This design was run with modified .lib files in place of the original ASAP7 PDK's. Gate delays, capacitances and power were changed (see the excerpt below), so these are not the results of the original ASAP7. The PDK's .lef, .gds and wire RC files are unchanged.

--- config.mk ---
export PLATFORM = asap7
export DESIGN_NAME = register_read_controller
export DESIGN_NICKNAME = d
export VERILOG_FILES = /design/src/rtl/vTPU_pkg.sv /design/src/rtl/reg_byte_tx.sv /design/src/rtl/register_read_controller.sv
export SDC_FILE = /design/constraint.sdc
export NUM_CORES = 1
export LEC_CHECK = 0
export ABC_AREA = 0
export BC_NLDM_LIB_FILES = /design/modified/asap7sc7p5t_AO_RVT_FF_nldm_211120.lib /design/modified/asap7sc7p5t_INVBUF_RVT_FF_nldm_220122.lib /design/modified/asap7sc7p5t_OA_RVT_FF_nldm_211120.lib /design/modified/asap7sc7p5t_SIMPLE_RVT_FF_nldm_211120.lib /design/modified/asap7sc7p5t_SEQ_RVT_FF_nldm_220123.lib
export BUFFER_PORTS_ARGS = -buffer_cell BUFx2_ASAP7_75t_R
export CORE_MARGIN = 1.2
export CORE_UTILIZATION = 55
export CORNER = BC
export CTS_CLUSTER_SIZE = 12
export DETAILED_ROUTE_END_ITERATION = 6
export PLACE_DENSITY = 0.81
export SYNTH_ARGS = -nofsm -noshare
export SYNTH_HDL_FRONTEND = slang
export SYNTH_SLANG_ARGS = --single-unit
export TNS_END_PERCENT = 1
--- constraint.sdc ---
# times in ps, capacitances in fF
create_clock -name clk -period 970 [get_ports clk]
set_clock_uncertainty 10 [all_clocks]
set_input_delay 48.5 -clock clk [delete_from_list [all_inputs] [get_ports clk]]
set_output_delay 48.5 -clock clk [all_outputs]
set_load 1 [all_outputs]
--- src/rtl/vTPU_pkg.sv ---
// Shared types and constants for the store-path register read controller.
// Holds register-file geometry, store opcodes, FSM state encodings and the
// byte/address payload handed to the four-phase transmitter.
package vTPU_pkg;

  localparam int unsigned NUM_REGS       = 32;
  localparam int unsigned DEF_REG_BYTES  = 16;
  localparam int unsigned DEF_META_BYTES = 4;
  localparam int unsigned DATA_W         = 8;
  localparam int unsigned MEM_ADDR_W     = 16;
  localparam int unsigned OPC_W          = 4;

  localparam logic [OPC_W-1:0] OPC_STORE_META = 4'd0;
  localparam logic [OPC_W-1:0] OPC_STORE_DATA = 4'd1;

  typedef enum logic [2:0] {
    IDLE,
    FETCH,
    WAIT,
    SEND,
    ACK_LOW,
    DONE
  } rd_state_t;

  typedef enum logic [1:0] {
    TX_IDLE,
    TX_REQ,
    TX_ACK_LOW
  } tx_state_t;

  typedef struct packed {
    logic [DATA_W-1:0]     data;
    logic [MEM_ADDR_W-1:0] address;
  } tx_payload_t;

endpackage

--- src/rtl/reg_byte_tx.sv ---
// Four-phase req/ack byte transmitter.
// Ports: clk, rst_n; load + load_payload (byte and destination address to
// send); ack (four-phase acknowledge); data/address (held stable while req
// is high); req (four-phase request); sent_c (one-cycle pulse when ack is
// seen low after the handshake, i.e. the byte is fully delivered).
module reg_byte_tx
  import vTPU_pkg::*;
(
  input  logic                  clk,
  input  logic                  rst_n,
  input  logic                  load,
  input  tx_payload_t           load_payload,
  input  logic                  ack,
  output logic [DATA_W-1:0]     data,
  output logic [MEM_ADDR_W-1:0] address,
  output logic                  req,
  output logic                  sent_c
);

  tx_state_t state, state_nxt;
  logic      req_nxt;

  // State, request and payload holding registers.
  always_ff @(posedge clk or negedge rst_n) begin
    if (!rst_n) begin
      state   <= TX_IDLE;
      req     <= 1'b0;
      data    <= '0;
      address <= '0;
    end else begin
      state <= state_nxt;
      req   <= req_nxt;
      if (load) begin
        data    <= load_payload.data;
        address <= load_payload.address;
      end
    end
  end

  // Handshake sequencing: raise req on load, drop on ack, finish on ack low.
  always_comb begin
    state_nxt = state;
    req_nxt   = req;
    sent_c    = 1'b0;
    case (state)
      TX_IDLE: begin
        if (load) begin
          state_nxt = TX_REQ;
          req_nxt   = 1'b1;
        end
      end
      TX_REQ: begin
        if (ack) begin
          state_nxt = TX_ACK_LOW;
          req_nxt   = 1'b0;
        end
      end
      TX_ACK_LOW: begin
        if (!ack) begin
          state_nxt = TX_IDLE;
          sent_c    = 1'b1;
        end
      end
      default: begin
        state_nxt = TX_IDLE;
        req_nxt   = 1'b0;
      end
    endcase
  end

endmodule

--- src/rtl/register_read_controller.sv ---
// Store-path register read controller: reads one register byte by byte from
// the VEGETA data file (opcode 1) or META file (opcode 0) and ships each
// byte out over a four-phase req/ack bus tagged with memory_address + index.
// Ports: instruction_ready_store/opcode_function/buffer_address/
// memory_address (store request, sampled in IDLE); read_req/read_req_meta/
// read_address/read_byte (register-file read ports); read_data/read_valid and
// read_data_meta/read_valid_meta (read returns); output_data/output_address/
// output_data_req/output_data_ack (outbound bus); store_stage_ready (IDLE),
// store_done and illegal_op (completion pulses).
module register_read_controller
  import vTPU_pkg::*;
#(
  parameter int unsigned REG_BYTES  = DEF_REG_BYTES,
  parameter int unsigned META_BYTES = DEF_META_BYTES
) (
  input  logic                         clk,
  input  logic                         rst_n,
  input  logic                         instruction_ready_store,
  input  logic [3:0]                   opcode_function,
  input  logic [$clog2(NUM_REGS)-1:0]  buffer_address,
  input  logic [15:0]                  memory_address,
  output logic                         read_req,
  output logic                         read_req_meta,
  output logic [$clog2(NUM_REGS)-1:0]  read_address,
  output logic [$clog2(REG_BYTES)-1:0] read_byte,
  input  logic [7:0]                   read_data,
  input  logic                         read_valid,
  input  logic [7:0]                   read_data_meta,
  input  logic                         read_valid_meta,
  output logic [7:0]                   output_data,
  output logic [15:0]                  output_address,
  output logic                         output_data_req,
  input  logic                         output_data_ack,
  output logic                         store_stage_ready,
  output logic                         store_done,
  output logic                         illegal_op
);

  localparam int unsigned BYTE_W = $clog2(REG_BYTES);
  localparam logic [BYTE_W-1:0] LAST_DATA = BYTE_W'(REG_BYTES - 1);
  localparam logic [BYTE_W-1:0] LAST_META = BYTE_W'(META_BYTES - 1);

  rd_state_t         state, state_nxt;
  logic [OPC_W-1:0]  opc_q;
  logic [15:0]       mem_q;
  logic              accept_c, inc_c, load_c, sent_c;
  logic              is_data_c, sel_valid_c, last_c;
  logic              read_req_nxt, read_req_meta_nxt;
  logic              store_done_nxt, illegal_op_nxt;
  tx_payload_t       payload_c;

  assign store_stage_ready = (state == IDLE);

  // Route the selected file's return; the other file's valid is ignored.
  assign is_data_c   = (opc_q == OPC_STORE_DATA);
  assign sel_valid_c = is_data_c ? read_valid : read_valid_meta;
  assign last_c      = (read_byte == (is_data_c ? LAST_DATA : LAST_META));

  always_comb begin
    payload_c.data    = is_data_c ? read_data : read_data_meta;
    payload_c.address = mem_q + 16'(read_byte);
  end

  // State, latched instruction fields, byte counter and registered strobes.
  // read_address/read_byte are the latched index and counter themselves.
  always_ff @(posedge clk or negedge rst_n) begin
    if (!rst_n) begin
      state         <= IDLE;
      opc_q         <= '0;
      mem_q         <= '0;
      read_address  <= '0;
      read_byte     <= '0;
      read_req      <= 1'b0;
      read_req_meta <= 1'b0;
      store_done    <= 1'b0;
      illegal_op    <= 1'b0;
    end else begin
      state         <= state_nxt;
      read_req      <= read_req_nxt;
      read_req_meta <= read_req_meta_nxt;
      store_done    <= store_done_nxt;
      illegal_op    <= illegal_op_nxt;
      if (accept_c) begin
        opc_q        <= opcode_function;
        mem_q        <= memory_address;
        read_address <= buffer_address;
        read_byte    <= '0;
      end else if (inc_c) begin
        read_byte <= read_byte + BYTE_W'(1);
      end
    end
  end

  // Next-state and next-output decode; strobes are set on the edge that
  // enters FETCH so they appear for exactly the FETCH cycle.
  always_comb begin
    state_nxt         = state;
    accept_c          = 1'b0;
    inc_c             = 1'b0;
    load_c            = 1'b0;
    read_req_nxt      = 1'b0;
    read_req_meta_nxt = 1'b0;
    store_done_nxt    = 1'b0;
    illegal_op_nxt    = 1'b0;
    case (state)
      IDLE: begin
        if (instruction_ready_store) begin
          accept_c = 1'b1;
          if (opcode_function == OPC_STORE_DATA ||
              opcode_function == OPC_STORE_META) begin
            state_nxt         = FETCH;
            read_req_nxt      = (opcode_function == OPC_STORE_DATA);
            read_req_meta_nxt = (opcode_function == OPC_STORE_META);
          end else begin
            state_nxt      = DONE;
            store_done_nxt = 1'b1;
            illegal_op_nxt = 1'b1;
          end
        end
      end
      FETCH: state_nxt = WAIT;
      WAIT: begin
        if (sel_valid_c) begin
          load_c    = 1'b1;
          state_nxt = SEND;
        end
      end
      SEND: begin
        if (output_data_ack) state_nxt = ACK_LOW;
      end
      ACK_LOW: begin
        if (sent_c) begin
          if (last_c) begin
            state_nxt      = DONE;
            store_done_nxt = 1'b1;
          end else begin
            inc_c             = 1'b1;
            state_nxt         = FETCH;
            read_req_nxt      = is_data_c;
            read_req_meta_nxt = !is_data_c;
          end
        end
      end
      DONE:    state_nxt = IDLE;
      default: state_nxt = IDLE;
    endcase
  end

  reg_byte_tx u_tx (
    .clk          (clk),
    .rst_n        (rst_n),
    .load         (load_c),
    .load_payload (payload_c),
    .ack          (output_data_ack),
    .data         (output_data),
    .address      (output_address),
    .req          (output_data_req),
    .sent_c       (sent_c)
  );

endmodule

--- asap7_excerpts/config.mk ---
# Some lines of asap7/config.mk
# A value set with ?= is a default, which the design's own settings replace.
export DONT_USE_CELLS          = *x1p*_ASAP7* *xp*_ASAP7*
export DONT_USE_CELLS          += SDF* ICG*
export MIN_ROUTING_LAYER       ?= M2
export MIN_CLK_ROUTING_LAYER   ?= M4
export MAX_ROUTING_LAYER       ?= M7
--- asap7_excerpts/tech.lef ---
# Some lines of asap7/lef/asap7_tech_1x_201209.lef
LAYER M2
  TYPE ROUTING ;
  DIRECTION HORIZONTAL ;
  WIDTH 0.018 ;
  PITCH 0.045 0.036 ;
END M2
LAYER M3
  TYPE ROUTING ;
  DIRECTION VERTICAL ;
  PITCH 0.036 ;
  WIDTH 0.018 ;
END M3
LAYER M4
  TYPE ROUTING ;
  DIRECTION HORIZONTAL ;
  PITCH 0.048 ;
  WIDTH 0.024 ;
END M4
LAYER M5
  TYPE ROUTING ;
  DIRECTION VERTICAL ;
  PITCH 0.048 ;
  WIDTH 0.024 ;
END M5
LAYER M6
  TYPE ROUTING ;
  DIRECTION HORIZONTAL ;
  PITCH 0.064 ;
  WIDTH 0.032 ;
END M6
LAYER M7
  TYPE ROUTING ;
  DIRECTION VERTICAL ;
  PITCH 0.064 ;
  WIDTH 0.032 ;
  TYPE ROUTING ;
  DIRECTION VERTICAL ;
END M7
# Some lines of asap7/lef/asap7sc7p5t_28_R_1x_220121a.lef
SITE asap7sc7p5t
  CLASS CORE ;
  SIZE 0.054 BY 0.270 ;
END asap7sc7p5t
--- asap7_excerpts/setRC.tcl ---
# Some lines of asap7/setRC.tcl
# Resistance in kohm and capacitance in fF, per um of wire. Final timing uses extracted values instead.
set_layer_rc -layer M2 -resistance 4.62311E-02 -capacitance 1.84542E-01
set_layer_rc -layer M3 -resistance 3.63251E-02 -capacitance 1.53955E-01
set_layer_rc -layer M4 -resistance 2.03083E-02 -capacitance 1.89434E-01
set_layer_rc -layer M5 -resistance 1.93005E-02 -capacitance 1.71593E-01
set_layer_rc -layer M6 -resistance 1.18619E-02 -capacitance 1.76146E-01
set_layer_rc -layer M7 -resistance 1.25311E-02 -capacitance 1.47030E-01
set_wire_rc -signal -resistance 3.23151E-02 -capacitance 1.73323E-01
set_wire_rc -clock -resistance 5.13971E-02 -capacitance 1.44549E-01
--- asap7_excerpts/modified/cells.lib ---
/* Modified .lib (not the original ASAP7 values) */
/* Excerpt of the modified library that the flow read. It holds, for a selection of cell families,
   the type with the most instances after synthesis of run 1. Some cells of the worst setup path
   after layout of run 1 are included. Delay tables are given for some arcs of that path, cut to the
   rows and columns near its slews and loads. Where several tables fit an arc's edges, the slowest
   sets its delay; tables that set no delay on this path are left out. Further tables are examples,
   with their first few index points only. Units and nominal conditions, the same in each file, are
   given once. Everything else is left out. */
/* /design/modified/asap7sc7p5t_AO_RVT_FF_nldm_211120.lib (modified) */
library (asap7sc7p5t_AO_RVT_FF_nldm_211120) {
  delay_model : table_lookup;
  capacitive_load_unit (1,ff);
  leakage_power_unit : "1pW";
  time_unit : "1ps";
  voltage_unit : "1V";
  nom_voltage : 0.77;
  lu_table_template (delay_template_7x7_x1) {
    variable_1 : input_net_transition;
    variable_2 : total_output_net_capacitance;
  }
  power_lut_template (power_template_7x7_x1) {
    variable_1 : input_transition_time;
    variable_2 : total_output_net_capacitance;
  }
  cell (AO21x1_ASAP7_75t_R) {
    area : 0.08748;
    leakage_power () {
      value : 100.058;
    }
    pin (Y) {
      direction : output;
      function : "(A1 * A2) + (B)";
      max_capacitance : 46.08;
      internal_power () {
        related_pin : "B";
        when : "(!A1 * !A2)";
        rise_power (power_template_7x7_x1) {
          index_1 ("5, 10, 20");
          index_2 ("0.72, 1.44, 2.88");
          values ( \
            "0.164423, 0.172158, 0.178867", \
            "0.156528, 0.162893, 0.169836", \
            "0.151906, 0.157675, 0.165008" \
          );
        }
      }
    }
    pin (A1) {
      direction : input;
      capacitance : 0.923812;
      rise_capacitance : 0.923812;
      fall_capacitance : 0.91128;
    }
    pin (A2) {
      direction : input;
      capacitance : 0.944918;
      rise_capacitance : 0.944918;
      fall_capacitance : 0.944661;
    }
    pin (B) {
      direction : input;
      capacitance : 0.94535;
      rise_capacitance : 0.933959;
      fall_capacitance : 0.94535;
    }
  }
  cell (AO21x2_ASAP7_75t_R) {
    area : 0.10206;
    pin (Y) {
      direction : output;
      function : "(A1 * A2) + (B)";
      max_capacitance : 92.16;
      timing () {
        related_pin : "A2";
        timing_sense : positive_unate;
        timing_type : combinational;
        cell_fall (delay_template_7x7_x1) {
          index_1 ("20, 40");
          index_2 ("2.88, 5.76, 11.52");
          values ( \
            "34.1427, 40.0845, 50.4903", \
            "41.1928, 47.2775, 57.9227" \
          );
        }
      }
    }
    pin (A1) {
      direction : input;
      capacitance : 0.923256;
      rise_capacitance : 0.923256;
      fall_capacitance : 0.913231;
    }
    pin (A2) {
      direction : input;
      capacitance : 0.946981;
      rise_capacitance : 0.946868;
      fall_capacitance : 0.946981;
    }
    pin (B) {
      direction : input;
      capacitance : 0.947358;
      rise_capacitance : 0.936638;
      fall_capacitance : 0.947358;
    }
  }
}
/* /design/modified/asap7sc7p5t_INVBUF_RVT_FF_nldm_220122.lib (modified) */
library (asap7sc7p5t_INVBUF_RVT_FF_nldm_211120) {
  lu_table_template (delay_template_7x7_x1) {
    variable_1 : input_net_transition;
    variable_2 : total_output_net_capacitance;
  }
  cell (BUFx2_ASAP7_75t_R) {
    area : 0.0729;
    leakage_power () {
      value : 224.405;
    }
    pin (Y) {
      direction : output;
      function : "A";
      max_capacitance : 92.16;
      timing () {
        related_pin : "A";
        timing_sense : positive_unate;
        timing_type : combinational;
        cell_rise (delay_template_7x7_x1) {
          index_1 ("5, 10");
          index_2 ("1.44, 2.88, 5.76");
          values ( \
            "15.6563, 18.4779, 23.4812", \
            "17.5375, 20.3519, 25.3583" \
          );
        }
      }
    }
    pin (A) {
      direction : input;
      capacitance : 0.69245;
      rise_capacitance : 0.69245;
      fall_capacitance : 0.692047;
    }
  }
  cell (INVx1_ASAP7_75t_R) {
    area : 0.04374;
    leakage_power () {
      value : 47.2935;
    }
    pin (Y) {
      direction : output;
      function : "!A";
      max_capacitance : 46.08;
      timing () {
        related_pin : "A";
        timing_sense : negative_unate;
        timing_type : combinational;
        cell_rise (delay_template_7x7_x1) {
          index_1 ("5, 10, 20");
          index_2 ("0.72, 1.44");
          values ( \
            "5.61139, 7.74504", \
            "7.20825, 9.56193", \
            "9.46811, 12.5945" \
          );
        }
      }
    }
    pin (A) {
      direction : input;
      capacitance : 0.69739;
      rise_capacitance : 0.697352;
      fall_capacitance : 0.69739;
    }
  }
}
/* /design/modified/asap7sc7p5t_OA_RVT_FF_nldm_211120.lib (modified) */
library (asap7sc7p5t_OA_RVT_FF_nldm_211120) {
  lu_table_template (delay_template_7x7_x1) {
    variable_1 : input_net_transition;
    variable_2 : total_output_net_capacitance;
  }
  power_lut_template (power_template_7x7_x1) {
    variable_1 : input_transition_time;
    variable_2 : total_output_net_capacitance;
  }
  cell (OA21x2_ASAP7_75t_R) {
    area : 0.10206;
    leakage_power () {
      value : 213.107;
    }
    pin (Y) {
      direction : output;
      function : "(A1 * B) + (A2 * B)";
      max_capacitance : 92.16;
      timing () {
        related_pin : "A2";
        timing_sense : positive_unate;
        timing_type : combinational;
        cell_rise (delay_template_7x7_x1) {
          index_1 ("5, 10, 20, 40");
          index_2 ("1.44, 2.88, 5.76");
          values ( \
            "22.8214, 26.6305, 33.187", \
            "24.8889, 28.6974, 35.2465", \
            "28.9782, 32.7768, 39.3289", \
            "34.5729, 38.4706, 45.1254" \
          );
        }
      }
      internal_power () {
        related_pin : "B";
        when : "(!A1 * A2)";
        rise_power (power_template_7x7_x1) {
          index_1 ("5, 10");
          index_2 ("1.44, 2.88, 5.76");
          values ( \
            "0.187935, 0.196632, 0.206324", \
            "0.182828, 0.190948, 0.201155" \
          );
        }
      }
    }
    pin (A1) {
      direction : input;
      capacitance : 0.785313;
      rise_capacitance : 0.774852;
      fall_capacitance : 0.785313;
    }
    pin (A2) {
      direction : input;
      capacitance : 0.823582;
      rise_capacitance : 0.823582;
      fall_capacitance : 0.823495;
    }
    pin (B) {
      direction : input;
      capacitance : 0.808128;
      rise_capacitance : 0.808128;
      fall_capacitance : 0.79915;
    }
  }
}
/* /design/modified/asap7sc7p5t_SIMPLE_RVT_FF_nldm_211120.lib (modified) */
library (asap7sc7p5t_SIMPLE_RVT_FF_nldm_250407) {
  lu_table_template (delay_template_7x7) {
    variable_1 : input_net_transition;
    variable_2 : total_output_net_capacitance;
  }
  cell (AND2x2_ASAP7_75t_R) {
    area : 0.08748;
    cell_leakage_power : 127.945;
    leakage_power () {
      value : 127.945;
    }
    pin (Y) {
      direction : output;
      function : "(A * B)";
      max_capacitance : 92.16;
      timing () {
        related_pin : "A";
        timing_sense : positive_unate;
        timing_type : combinational;
        cell_rise (delay_template_7x7) {
          index_1 ("5, 10, 20");
          index_2 ("1.44, 2.88, 5.76");
          values ( \
            "19.3509, 22.6644, 28.3801", \
            "20.6426, 23.9529, 29.6611", \
            "22.9477, 26.2755, 32.0006" \
          );
        }
      }
    }
    pin (A) {
      direction : input;
      capacitance : 0.72953;
      rise_capacitance : 0.72953;
      fall_capacitance : 0.714964;
    }
    pin (B) {
      direction : input;
      capacitance : 0.744344;
      rise_capacitance : 0.743219;
      fall_capacitance : 0.744344;
    }
  }
  cell (FAx1_ASAP7_75t_R) {
    area : 0.20412;
    cell_leakage_power : 207.965;
    leakage_power () {
      value : 207.965;
    }
    pin (CON) {
      direction : output;
      function : "(!A * !B) + (!A * !CI) + (!B * !CI)";
      max_capacitance : 46.08;
    }
    pin (SN) {
      direction : output;
      function : "(A * B * !CI) + (A * !B * CI) + (!A * B * CI) + (!A * !B * !CI)";
      max_capacitance : 46.08;
    }
    pin (A) {
      direction : input;
      capacitance : 2.47237;
      rise_capacitance : 2.47237;
      fall_capacitance : 2.47009;
    }
    pin (B) {
      direction : input;
      capacitance : 2.7128;
      rise_capacitance : 2.70884;
      fall_capacitance : 2.7128;
    }
    pin (CI) {
      direction : input;
      capacitance : 1.99806;
      rise_capacitance : 1.99534;
      fall_capacitance : 1.99806;
    }
  }
  cell (MAJx2_ASAP7_75t_R) {
    area : 0.13122;
    pin (Y) {
      direction : output;
      function : "(A * B) + (A * C) + (B * C)";
      max_capacitance : 92.16;
      timing () {
        related_pin : "B";
        timing_sense : positive_unate;
        timing_type : combinational;
        when : "(A * !C)";
        cell_fall (delay_template_7x7) {
          index_1 ("40, 80");
          index_2 ("2.88, 5.76");
          values ( \
            "56.7632, 64.1278", \
            "69.9119, 77.4429" \
          );
        }
      }
    }
    pin (A) {
      direction : input;
      capacitance : 0.798708;
      rise_capacitance : 0.798708;
      fall_capacitance : 0.798337;
    }
    pin (B) {
      direction : input;
      capacitance : 1.51335;
      rise_capacitance : 1.49998;
      fall_capacitance : 1.51335;
    }
    pin (C) {
      direction : input;
      capacitance : 1.30324;
      rise_capacitance : 1.30016;
      fall_capacitance : 1.30324;
    }
  }
  cell (NAND2x1_ASAP7_75t_R) {
    area : 0.08748;
    cell_leakage_power : 178.906;
    leakage_power () {
      value : 178.906;
    }
    pin (Y) {
      direction : output;
      function : "(!A) + (!B)";
      max_capacitance : 46.08;
      timing () {
        related_pin : "A";
        timing_sense : negative_unate;
        timing_type : combinational;
        cell_rise (delay_template_7x7) {
          index_1 ("5, 10, 20");
          index_2 ("0.72, 1.44, 2.88");
          values ( \
            "9.22838, 11.6111, 16.2427", \
            "11.1788, 13.5758, 18.2389", \
            "14.6302, 17.4822, 22.3292" \
          );
        }
      }
    }
    pin (A) {
      direction : input;
      capacitance : 1.14372;
      rise_capacitance : 1.14372;
      fall_capacitance : 1.10803;
    }
    pin (B) {
      direction : input;
      capacitance : 1.14538;
      rise_capacitance : 1.14368;
      fall_capacitance : 1.14538;
    }
  }
  cell (NOR2x1_ASAP7_75t_R) {
    area : 0.08748;
    cell_leakage_power : 91.7458;
    leakage_power () {
      value : 91.7458;
    }
    pin (Y) {
      direction : output;
      function : "(!A * !B)";
      max_capacitance : 46.08;
      timing () {
        related_pin : "B";
        timing_sense : negative_unate;
        timing_type : combinational;
        cell_rise (delay_template_7x7) {
          index_1 ("40, 80");
          index_2 ("1.44, 2.88");
          values ( \
            "24.9246, 34.5462", \
            "31.8933, 44.5954" \
          );
        }
      }
    }
    pin (A) {
      direction : input;
      capacitance : 1.62327;
      rise_capacitance : 1.5686;
      fall_capacitance : 1.62327;
    }
    pin (B) {
      direction : input;
      capacitance : 1.64524;
      rise_capacitance : 1.64524;
      fall_capacitance : 1.64232;
    }
  }
  cell (OR3x1_ASAP7_75t_R) {
    area : 0.08748;
    cell_leakage_power : 178.376;
    leakage_power () {
      value : 178.376;
    }
    pin (Y) {
      direction : output;
      function : "(A) + (B) + (C)";
      max_capacitance : 46.08;
    }
    pin (A) {
      direction : input;
      capacitance : 0.705991;
      rise_capacitance : 0.705991;
      fall_capacitance : 0.704664;
    }
    pin (B) {
      direction : input;
      capacitance : 0.662242;
      rise_capacitance : 0.649577;
      fall_capacitance : 0.662242;
    }
    pin (C) {
      direction : input;
      capacitance : 0.697969;
      rise_capacitance : 0.683816;
      fall_capacitance : 0.697969;
    }
  }
  cell (OR5x1_ASAP7_75t_R) {
    area : 0.11664;
    pin (Y) {
      direction : output;
      function : "(A) + (B) + (C) + (D) + (E)";
      max_capacitance : 46.08;
      timing () {
        related_pin : "D";
        timing_sense : positive_unate;
        timing_type : combinational;
        cell_fall (delay_template_7x7) {
          index_1 ("20, 40, 80");
          index_2 ("0.72, 1.44");
          values ( \
            "42.3386, 46.341", \
            "45.854, 49.8928", \
            "50.6626, 54.8265" \
          );
        }
      }
    }
    pin (A) {
      direction : input;
      capacitance : 0.612727;
      rise_capacitance : 0.612727;
      fall_capacitance : 0.610671;
    }
    pin (B) {
      direction : input;
      capacitance : 0.564276;
      rise_capacitance : 0.551971;
      fall_capacitance : 0.564276;
    }
    pin (C) {
      direction : input;
      capacitance : 0.562112;
      rise_capacitance : 0.549209;
      fall_capacitance : 0.562112;
    }
    pin (D) {
      direction : input;
      capacitance : 0.56255;
      rise_capacitance : 0.548645;
      fall_capacitance : 0.56255;
    }
    pin (E) {
      direction : input;
      capacitance : 0.606581;
      rise_capacitance : 0.59179;
      fall_capacitance : 0.606581;
    }
  }
  cell (TIEHIx1_ASAP7_75t_R) {
    area : 0.04374;
    cell_leakage_power : 1.28862;
    leakage_power () {
      value : 1.28862;
    }
    pin (H) {
      direction : output;
      function : "1";
    }
  }
  cell (XOR2x2_ASAP7_75t_R) {
    area : 0.16038;
    cell_leakage_power : 334.366;
    leakage_power () {
      value : 334.366;
    }
    pin (Y) {
      direction : output;
      function : "(A * !B) + (!A * B)";
      max_capacitance : 92.16;
      timing () {
        related_pin : "B";
        timing_sense : non_unate;
        timing_type : combinational;
        cell_rise (delay_template_7x7) {
          index_1 ("10, 20");
          index_2 ("1.44, 2.88");
          values ( \
            "38.8499, 42.8672", \
            "43.379, 47.3928" \
          );
        }
      }
    }
    pin (A) {
      direction : input;
      capacitance : 1.08545;
      rise_capacitance : 1.0014;
      fall_capacitance : 1.08545;
    }
    pin (B) {
      direction : input;
      capacitance : 1.1791;
      rise_capacitance : 1.1791;
      fall_capacitance : 1.17197;
    }
  }
}
/* /design/modified/asap7sc7p5t_SEQ_RVT_FF_nldm_220123.lib (modified) */
library (asap7sc7p5t_SEQ_RVT_FF_nldm_220123) {
  lu_table_template (delay_template_7x7) {
    variable_1 : input_net_transition;
    variable_2 : total_output_net_capacitance;
  }
  power_lut_template (passive_power_template_7x1) {
    variable_1 : input_transition_time;
  }
  cell (DFFASRHQNx1_ASAP7_75t_R) {
    area : 0.37908;
    leakage_power () {
      value : 316.514;
    }
    pin (QN) {
      direction : output;
      function : "IQN";
      max_capacitance : 46.08;
      timing () {
        related_pin : "CLK";
        timing_sense : non_unate;
        timing_type : rising_edge;
        cell_fall (delay_template_7x7) {
          index_1 ("10, 20, 40, 80");
          index_2 ("2.88, 5.76, 11.52");
          values ( \
            "74.8565, 89.7836, 113.863", \
            "79.2036, 94.1315, 118.207", \
            "85.6169, 100.557, 124.647", \
            "94.1602, 109.093, 133.209" \
          );
        }
      }
    }
    pin (CLK) {
      direction : input;
      capacitance : 0.613845;
      rise_capacitance : 0.613845;
      fall_capacitance : 0.613609;
      internal_power () {
        when : "(!D * !RESETN * !SETN * !QN)";
        rise_power (passive_power_template_7x1) {
          index_1 ("5, 10");
          values ( \
            "0.30774, 0.303287" \
          );
        }
      }
    }
    pin (D) {
      direction : input;
      capacitance : 0.760583;
      rise_capacitance : 0.760583;
      fall_capacitance : 0.757023;
    }
    pin (RESETN) {
      direction : input;
      capacitance : 0.979549;
      rise_capacitance : 0.979549;
      fall_capacitance : 0.97637;
    }
    pin (SETN) {
      direction : input;
      capacitance : 1.42064;
      rise_capacitance : 1.41777;
      fall_capacitance : 1.42064;
    }
    ff (IQN,IQNN) {
      clear : "!SETN";
      clocked_on : "CLK";
      next_state : "!D";
      preset : "!RESETN";
    }
  }
}
The following results are with the modified .lib, not the original.
# ---- Cells and area after synthesis of run 1, for the excerpt's cell types
# cell count total_area_um2
set synth_cells_by_type {}
lappend synth_cells_by_type {DFFASRHQNx1 63 23.882}
lappend synth_cells_by_type {INVx1 50 2.187}
lappend synth_cells_by_type {AO21x1 41 3.587}
lappend synth_cells_by_type {NAND2x1 26 2.274}
lappend synth_cells_by_type {NOR2x1 25 2.187}
lappend synth_cells_by_type {OA21x2 23 2.347}
lappend synth_cells_by_type {AND2x2 16 1.400}
lappend synth_cells_by_type {BUFx2 13 0.948}
lappend synth_cells_by_type {XOR2x2 11 1.764}
lappend synth_cells_by_type {OR3x1 11 0.962}
lappend synth_cells_by_type {OR5x1 5 0.583}
lappend synth_cells_by_type {FAx1 1 0.204}
lappend synth_cells_by_type {MAJx2 1 0.131}
lappend synth_cells_by_type {AO21x2 1 0.102}
lappend synth_cells_by_type {TIEHIx1 1 0.044}
lappend synth_cells_by_type {{types not in the excerpt (21)} 62 7.421}
lappend synth_cells_by_type {{all cells} 350 50.024}

# ---- Worst setup path after layout of run 1, arc by arc
# Extracted parasitics: loads include the wires, and delays are computed at the effective capacitance, not at the whole load.
dict set report layout_launch {
  path_type {flip-flop to flip-flop}
  launch_clock_arrival_ps 59.3
}
# cell arc edges input_wire_delay_ps input_transition_ps output_load_fF cell_delay_ps
set layout_path_arcs {}
lappend layout_path_arcs {DFFASRHQNx1 {CLK -> QN} {rise -> fall} 0.0 32.4 5.83 98.1}
lappend layout_path_arcs {NOR2x1 {B -> Y} {fall -> rise} 0.5 65.0 2.11 34.6}
lappend layout_path_arcs {FAx1 {CI -> CON} {rise -> fall} 0.2 46.0 2.75 53.6}
lappend layout_path_arcs {MAJx2 {B -> Y} {fall -> fall} 0.2 70.9 2.89 66.9}
lappend layout_path_arcs {AO21x2 {A2 -> Y} {fall -> fall} 0.2 24.7 8.82 46.7}
lappend layout_path_arcs {OR5x1 {D -> Y} {fall -> fall} 0.9 40.0 1.29 49.0}
lappend layout_path_arcs {XOR2x2 {B -> Y} {fall -> rise} 0.1 19.2 0.85 41.4}
lappend layout_path_arcs {OA21x2 {A2 -> Y} {rise -> rise} 0.1 11.9 0.90 24.2}
dict set report layout_capture {
  t_arrival_ps 476.0
  required_ps 1000.9
  path_slack_ps 524.9
}

The following results are with the modified .lib, not the original.
==> impl_metrics.ini, run 1 <==
[setup_path]
worstPathRequired_ps = 1001
slowest_delay_ps = 98
worst-path-buf-inv = 0
critPathCaptureType = flop
cp-start-kind = flop
worstSetupPathType = reg -> reg
path_max_fanout = 9
cpLargestDelayFamily = adder cells
cp.arrival_ps = 476
rrSetupSlack_ps = 525
slowest_stage = DFFASRHQNx1
path_cells = NOR2x1 -> FAx1 -> MAJx2 -> AO21x2 -> OR5x1 -> XOR2x2 -> OA21x2

[logic_synthesis]
yosysTopAreaCellShare = 0.477
yosys.area.top_type = DFFASRHQNx1
synthesis.area_um2 = 50.0
yosysUniqueCellTypes = 36
yosysMostFrequentCell = DFFASRHQNx1
seq_area_frac_synth = 0.477
synth_flop_cell = DFFASRHQNx1
synth_async_sr_flop_share = 1.00
synth_cells = 350
ys_warn_count = 1
ys_ff_latch = 63
synthTopCellsByArea = DFFASRHQNx1 (48%), AO21x1 (7.2%), OA21x2 (4.7%)
synth_common_cells = DFFASRHQNx1 (63), INVx1 (50), AO21x1 (41)
syn_area_per_cell_um2 = 0.143

[floorplanning]
coreArea_um2 = 86.8
die_h_um = 11.9
start_util = 0.577
num_rows = 34
ios = 86
die_w_um = 11.9
die_area_um2 = 142

[global_routing]
grt_max_degree = 64
grt_pass1_wl_um = 1550
overflow = 0
grt_pass1_vias = 3467
track_usage = 0.0849

[sta]
rsz0062_at_grt = false
fmax_mhz = 2250
fin_ws_ps = 525
relSlewSlack = 0.318
fin_crit_sh = 0.459
report.final.slew_viol_count = 0
hold_viol = 0
setup_viol = 0
worst_pin_slew_ps = 218
tns_ps = 0
period_minus_slack_ps = 445

[power]
irDropWorstVdd_mv = 2.17
p_total_mw = 0.543
p_leak_nw = 59.6
powerDensity_nw_per_um2 = 8560

[place]
place_hpwl_um = 691
place.detailed.instances = 548
gp_congestion = 0.531
dpl_worst_slack_ps = 533
io_buffers = 85

[routing]
route.detailed.drc = 0
routed_via_density = 6.03
drt_first_pass_iters = 4
antenna_left = 0
drt_iter0_markers = 92
wl_per_cell_um = 1.61
routed_wl_um = 964
vias = 3601

[cells_and_area]
layout-drive-gt1-share = 0.389
area_growth_pct = 26.9
finalNetCount = 572
fin_cells = 597
final_core_util = 0.732
num_antenna_cells = 0

[clock_network]
numCtsBuffers = 9
cts_htree_levels = 3
cts-root-buf = BUFx2
clk_pin_slew_worst_paths_ps = 33
clk_latency_ps = 60
tritoncts = done
postCtsResizedCells = 0
clock-sinks = 63
cts_buffer_depth = 2

[worst_hold_path]
hp-class = in -> reg

[job]
drv_cap = 0

[outcome]
run_status = complete, no violations
layout make-up:
class | instances | area, um2
fillers | 446 | 23.3
tie cells | 63 | 2.76
flip-flops and latches | 63 | 23.9
repair buffers | 120 | 8.78
clock buffers | 14 | 1.36
clock inverters | 2 | 0.146
well taps | 68 | 1.98
multi-input cells | 217 | 22.4
inverters | 50 | 2.19
state kept, by name, indices dropped and copies added (netlist names):
signal and flops:
state 3, read_req_meta 1, u_tx.address 16, read_req 1, mem_q 16, store_done 1
u_tx.req 1, u_tx.data 8, read_byte 4, illegal_op 1, opc_q 4, u_tx.state 2
read_address 5
through the flow:
step	hold slack [ps]	area, um2
after detailed placement	57.5	59.6
after global routing	0.629	63.5
after global placement	57.2	59.6
after floorplan	12.3	52.7
after CTS	0.875	62.8
final	3.41	63.5
final timing paths:
path	start	to	cells after the start
max in group asynchronous	rst_n	u_tx.address[3]	2
worst min-delay path	memory_address[1]	mem_q[1]	3
min in group asynchronous	rst_n	read_address[2]	2
worst max-delay path	mem_q[0]	u_tx.address[14]	7
worst min register to register	u_tx.address[7]	u_tx.address[7]	1
worst max register to register	mem_q[0]	u_tx.address[14]	7
kinds of logic after synthesis:
kind of cell               synth area share
other                              0.000874
AOI/OAI and AO/OA                     0.191
DFF                                   0.477
adders and majority gates           0.00670
xor gates and xnor gates             0.0545
buffers and inverters                0.0743
and+or+nand+nor                       0.195
worst min-delay path: stages:
cell and delay (ps):
BUFx2 14, AND3x1 16, AO21x1 20
cell usage in the layout (no fill, tap or decap), drive strengths merged, types with 5 or more instances in the layout:
cell type / n
BUF: 134
DFFASRHQN: 63
TIEHI: 63
INV: 52
AO21: 42
NAND2: 26
NOR2: 25
OA21: 23
AND2: 16
AND3: 15
OR3: 12
XOR2: 11
AOI21: 7
XNOR2: 6
OR5: 5
OAI21: 5
OR4: 5
repair_timing:
item | in CTS | in global routing
endpoints found under the hold margin | 25 | 9
hold buffers | 24 | 9
setup buffers | 0 | 0
where the power goes:
part	internal (mW)	total (mW)	switching, mW
registers	0.144	0.199	0.0548
logic	0.155	0.275	0.120
clock network	0.0285	0.0696	0.0411
total	0.327	0.543	0.216
routing by layer:
layer	share of wire	wire length [um]	track usage
M2	0.33	317	0.171
M3	0.50	480	0.173
M4	0.12	111	0.0372
M5	0.057	55	0.0366
M6	0	0	0
M7	0	0	0
Power figures use the tool's default switching activity.
==> inputs of run 2 (changes only) <==
Settings changed: CORE_UTILIZATION 55 to 50, PLACE_DENSITY 0.81 to 0.78.
Clock period 970 ps to 370 ps, I/O delays scaled along.
The following results are with the modified .lib, not the original.
==> impl_metrics.ini, run 2 (same netlist as run 1, synthesis figures left out) <==
[sta]
setup_viol = 7
worst_pin_slew_ps = 133
fin_ws_ps = -23.1
relSlewSlack = 0.585
hold_viol = 0
fmax_mhz = 2540
report.final.slew_viol_count = 0
holdWs_ps = 3.45
period_minus_slack_ps = 393
rsz0062_at_grt = true
fin_crit_sh = 1.06

[clock_network]
clk_latency_ps = 62
cts-root-buf = BUFx2
tritoncts = done
cts_htree_levels = 3
numCtsBuffers = 9
clk_pin_slew_worst_paths_ps = 34
clock-sinks = 63
cts_buffer_depth = 2

[floorplanning]
die_w_um = 12.4
num_rows = 36
ios = 86
die_h_um = 12.4
coreArea_um2 = 96.6
start_util = 0.518
die_area_um2 = 154

[routing]
drt_iter0_markers = 63
drt_first_pass_iters = 3
routed_wl_um = 1150
vias = 4171
routed_via_density = 5.90
route.detailed.drc = 0
antenna_left = 0
wl_per_cell_um = 1.63

[power]
powerDensity_nw_per_um2 = 21300
clkPwrFrac = 0.109
switching_share = 0.401
irDropWorstVdd_mv = 5.92
p_seq_frac = 0.324
power.switching_mw = 0.614
p_leak_nw = 77.7
intPower_mw = 0.917
pwr-share-comb = 0.567

[setup_path]
worstPathRequired_ps = 403
cp-start-kind = flop
path_cells = NOR2x1 -> FAx1 -> MAJx2 -> AO21x2 -> OR5x1 -> XOR2x2 -> OA21x2
rrSetupSlack_ps = -23
slowest_stage = DFFASRHQNx1
cpLargestDelayFamily = adder cells
critPathCaptureType = flop
cp.arrival_ps = 426
reg2reg_from = read_byte[0]
worst-path-buf-inv = 0
slowest_delay_ps = 81
reg2reg_depth = 7
path_max_fanout = 9
worstSetupPathType = reg -> reg
r2r-end = u_tx.address[14]

[global_routing]
grt_use_m3 = 0.213
top_usage_layer = M3
overflow = 0
grt_max_degree = 38
m4_usage = 0.0294
grt_pass1_wl_um = 1880
track_usage = 0.0951
grtUsagem2 = 0.184
grt_pass1_vias = 4146

[cells_and_area]
stdcell_area_um2 = 71.8
final_core_util = 0.744
layout_common_cells = BUFx2 (204), DFFASRHQNx1 (63), TIEHIx1 (63)
layout_commonest_cell = BUFx2
layout-drive-gt1-share = 0.491
area_growth_pct = 43.5
nFillCells = 491
top_regs = mem_q x16, u_tx.address x16, u_tx.data x8
fin_cells = 707
num_antenna_cells = 0
finalNetCount = 679

[place]
place_area_um2 = 62.5
io_buffers = 85
place.detailed.instances = 582
gp_congestion = 0.538
place_hpwl_um = 761

[worst_hold_path]
hp-class = in -> async

[job]
drv_cap = 0

[outcome]
violations = setup timing
run_status = complete, but fails checks
==> run 2: timing repair <==
action | CTS | global route
setup buffers | 0 | 0
hold endpoints to repair | 67 | 2
endpoints found under the setup margin | 7 | 9
pin swaps | 3 | 2
resized for setup | 0 | 0
hold buffers | 108 | 2
==> run 2: power by group through the flow <==
stage / logic, mW / registers [mW] / clock network, mW
after floorplan: 0.624 / 0.494 / 0
after global placement: 0.777 / 0.498 / 0
after detailed placement: 0.785 / 0.501 / 0
after CTS: 0.861 / 0.494 / 0.167
after global routing: 0.903 / 0.503 / 0.175
final: 0.869 / 0.495 / 0.167
==> run 2: area by class of cell <==
type / count / area (um2) / share of cell area
clock buffer: 12 / 1.01 / 0.0140
clock inverter: 3 / 0.248 / 0.00345
inverter: 50 / 2.19 / 0.0305
multi-input combinational: 217 / 22.4 / 0.312
sequential: 63 / 23.9 / 0.333
tap: 72 / 2.10 / 0.0292
tie: 63 / 2.76 / 0.0384
timing repair buffer: 227 / 17.2 / 0.240
==> run 2: routing by layer <==
metal,part of all wire,wire [um]
M2,0.31,361
M4,0.10,118
M3,0.53,612
M6,0,0
M5,0.051,59
M7,0,0
==> run 2: worst max path at each step <==
stage                      start          endpoint  slack [ps]  cells after the start
finish              read_byte[0]  u_tx.address[14]         -23                      7
global route        read_byte[0]  u_tx.address[14]         -32                      7
CTS                 read_byte[0]  u_tx.address[14]         -24                      7
detailed placement      mem_q[0]  u_tx.address[14]         -16                      7
global placement        mem_q[0]  u_tx.address[14]         -14                      7
floorplan               mem_q[0]  u_tx.address[14]         -39                      7
==> run 2: worst min-delay path: stages <==
cell,delay [ps]
BUFx2,12
BUFx2,14
BUFx2,15
BUFx2,16
BUFx2,52
==> run 2: metrics by stage <==
step / setup TNS [ps] / power, mW / setup WS [ps]
floorplan: -225 / 1.12 / -39.0
global placement: -50.8 / 1.27 / -13.5
detailed placement: -68.8 / 1.29 / -15.9
CTS: -118 / 1.52 / -23.5
global route: -196 / 1.58 / -32.3
finish: -120 / 1.53 / -23.1
==> inputs of run 3 (changes only) <==
Settings changed: CORE_UTILIZATION 50 to 55, PLACE_DENSITY 0.78 to 0.81, SYNTH_HIERARCHICAL set to 1, SYNTH_MINIMUM_KEEP_SIZE set to 0.
Clock period 370 ps to 490 ps, I/O delays scaled along.
The following results are with the modified .lib, not the original.
==> impl_metrics.ini, run 3 <==
[sta]
fmax_mhz = 2250
fin_crit_sh = 0.907
setup_viol = 0
fin_ws_ps = 45.8
worst_pin_slew_ps = 179
hold_viol = 0
tns_ps = 0
report.final.slew_viol_count = 0
relSlewSlack = 0.441
rsz0062_at_grt = false
holdWs_ps = 1.81
period_minus_slack_ps = 444

[routing]
drt_first_pass_iters = 3
routed_wl_um = 1100
wl_per_cell_um = 1.66
route.detailed.drc = 0
vias = 4104
drt_iter0_markers = 98
antenna_left = 0
routed_via_density = 6.20

[setup_path]
worstPathRequired_ps = 520
worstSetupPathType = reg -> reg
cp-start-kind = flop
cp.arrival_ps = 475
path_max_fanout = 10
critPathCaptureType = flop

[floorplanning]
num_rows = 35
die_w_um = 12.1
start_util = 0.566
ios = 86
coreArea_um2 = 90.8
die_area_um2 = 146
die_h_um = 12.1

[clock_network]
clock-sinks = 63
postCtsResizedCells = 0
numCtsBuffers = 9
clk_latency_ps = 60
tritoncts = done
cts_htree_levels = 3
cts_buffer_depth = 2
cts-root-buf = BUFx2
clk_pin_slew_worst_paths_ps = 34

[cells_and_area]
layout-drive-gt1-share = 0.449
layout_common_cells = BUFx2 (185), DFFASRHQNx1 (63), TIEHIx1 (63)
top_regs = mem_q x16, u_tx/address x16, u_tx/data x8
num_antenna_cells = 0
layout_commonest_cell = BUFx2
area_growth_pct = 33.0
finalNetCount = 635

[power]
p_leak_nw = 63.4
irDropWorstVdd_mv = 4.44
powerDensity_nw_per_um2 = 16700
p_total_mw = 1.14

[logic_synthesis]
synth_async_sr_flop_share = 1.00
seq_area_frac_synth = 0.465
yosysTopAreaCellShare = 0.465
synth_cells = 354
ys_ff_latch = 63
syn_area_per_cell_um2 = 0.145
synthesis.area_um2 = 51.4
synth_flop_cell = DFFASRHQNx1
yosysUniqueCellTypes = 36
yosys.area.top_type = DFFASRHQNx1
synth_common_cells = DFFASRHQNx1 (63), AO21x1 (53), INVx1 (50)
synthTopCellsByArea = DFFASRHQNx1 (46%), AO21x1 (9.0%), NOR2x1 (7.2%)
yosysMostFrequentCell = DFFASRHQNx1
ys_warn_count = 33

[place]
gp_congestion = 0.538
io_buffers = 85
place_hpwl_um = 752
dpl_worst_slack_ps = 57.5

[worst_hold_path]
hp-class = in -> reg

[global_routing]
grt_pass1_vias = 3850
track_usage = 0.0944
grt_pass1_wl_um = 1830
grt_max_degree = 36
overflow = 0

[job]
drv_cap = 0

[outcome]
run_status = complete, no violations
==> run 3: cell types whose count changed in the layout (fill, tap and decap cells not counted), sizes merged, moves of 3 or more <==
cell,previous run,this run
NOR2,25,43
AO21,42,64
NAND2,26,6
OA21,23,7
AND2,16,19
AOI21,7,1
BUF,239,192
==> run 3: worst max-delay path, cell delays in order, from the launching register on <==
cell	delay, ps
DFFASRHQNx1	102
NOR2x2	33
FAx1	52
MAJx2	63
AO211x2	48
OR5x1	49
XOR2x2	42
AO21x1	22
==> run 3: path summary, 6_finish.rpt <==
kind | cells after the start | slack, ps | startpoint | to
worst max-delay path | 7 | 46 | mem_q[0] | u_tx/address[11]
worst min-delay path | 4 | 2 | read_data[7] | u_tx/data[7]
worst max register to register | 7 | 46 | mem_q[0] | u_tx/address[11]
worst min register to register | 2 | 65 | read_address[4] | read_address[4]
max in group asynchronous | 5 | 397 | rst_n | state[0]
min in group asynchronous | 5 | 8 | rst_n | u_tx/address[6]
==> run 3: cell families after synthesis <==
group | after synthesis | synth area share
fa+ha+maj | 4 | 0.0116
buf+inv | 69 | 0.0880
flops | 63 | 0.465
simple gates | 109 | 0.194
other cells | 2 | 0.00170
xor+xnor | 15 | 0.0468
compound gates | 92 | 0.193
==> run 3: what timing repair did <==
item                      in CTS  in global routing
hold buffers                  88                  1
setup buffers                  0                  0
hold endpoints to repair      74                  1
==> run 3: report_power, final <==
part / internal [mW] / leakage [nW] / switching (mW) / total (mW)
registers: 0.280 / 11.8 / 0.112 / 0.392
clock network: 0.0395 / 1.77 / 0.0830 / 0.122
logic: 0.361 / 49.9 / 0.266 / 0.627
==> run 3: routing by layer <==
metal	GRT usage	routed length (um)	up-vias
M1	-	-	1565
M2	0.220	397	2183
M3	0.185	535	298
M4	0.0270	119	56
M5	0.0315	47	2
M6	0	0	0
M7	0	0	-
==> run 3: cell type report <==
cell class	count	area, um2
clock buffers	12	0.919
clock inverters	4	0.306
fillers	465	22.5
inverters	50	2.19
multi-input cells	220	22.9
flip-flops and latches	63	23.9
well taps	70	2.04
tie cells	63	2.76
repair buffers	180	13.3
==> run 3: stage by stage <==
stage	cell area (um2)	instances	util
after CTS	68.2	661	0.751
final	68.3	662	0.752
after detailed placement	60.6	557	0.667
after floorplan	54.0	415	-
after global placement	60.6	557	0.667
after global routing	68.3	662	0.752
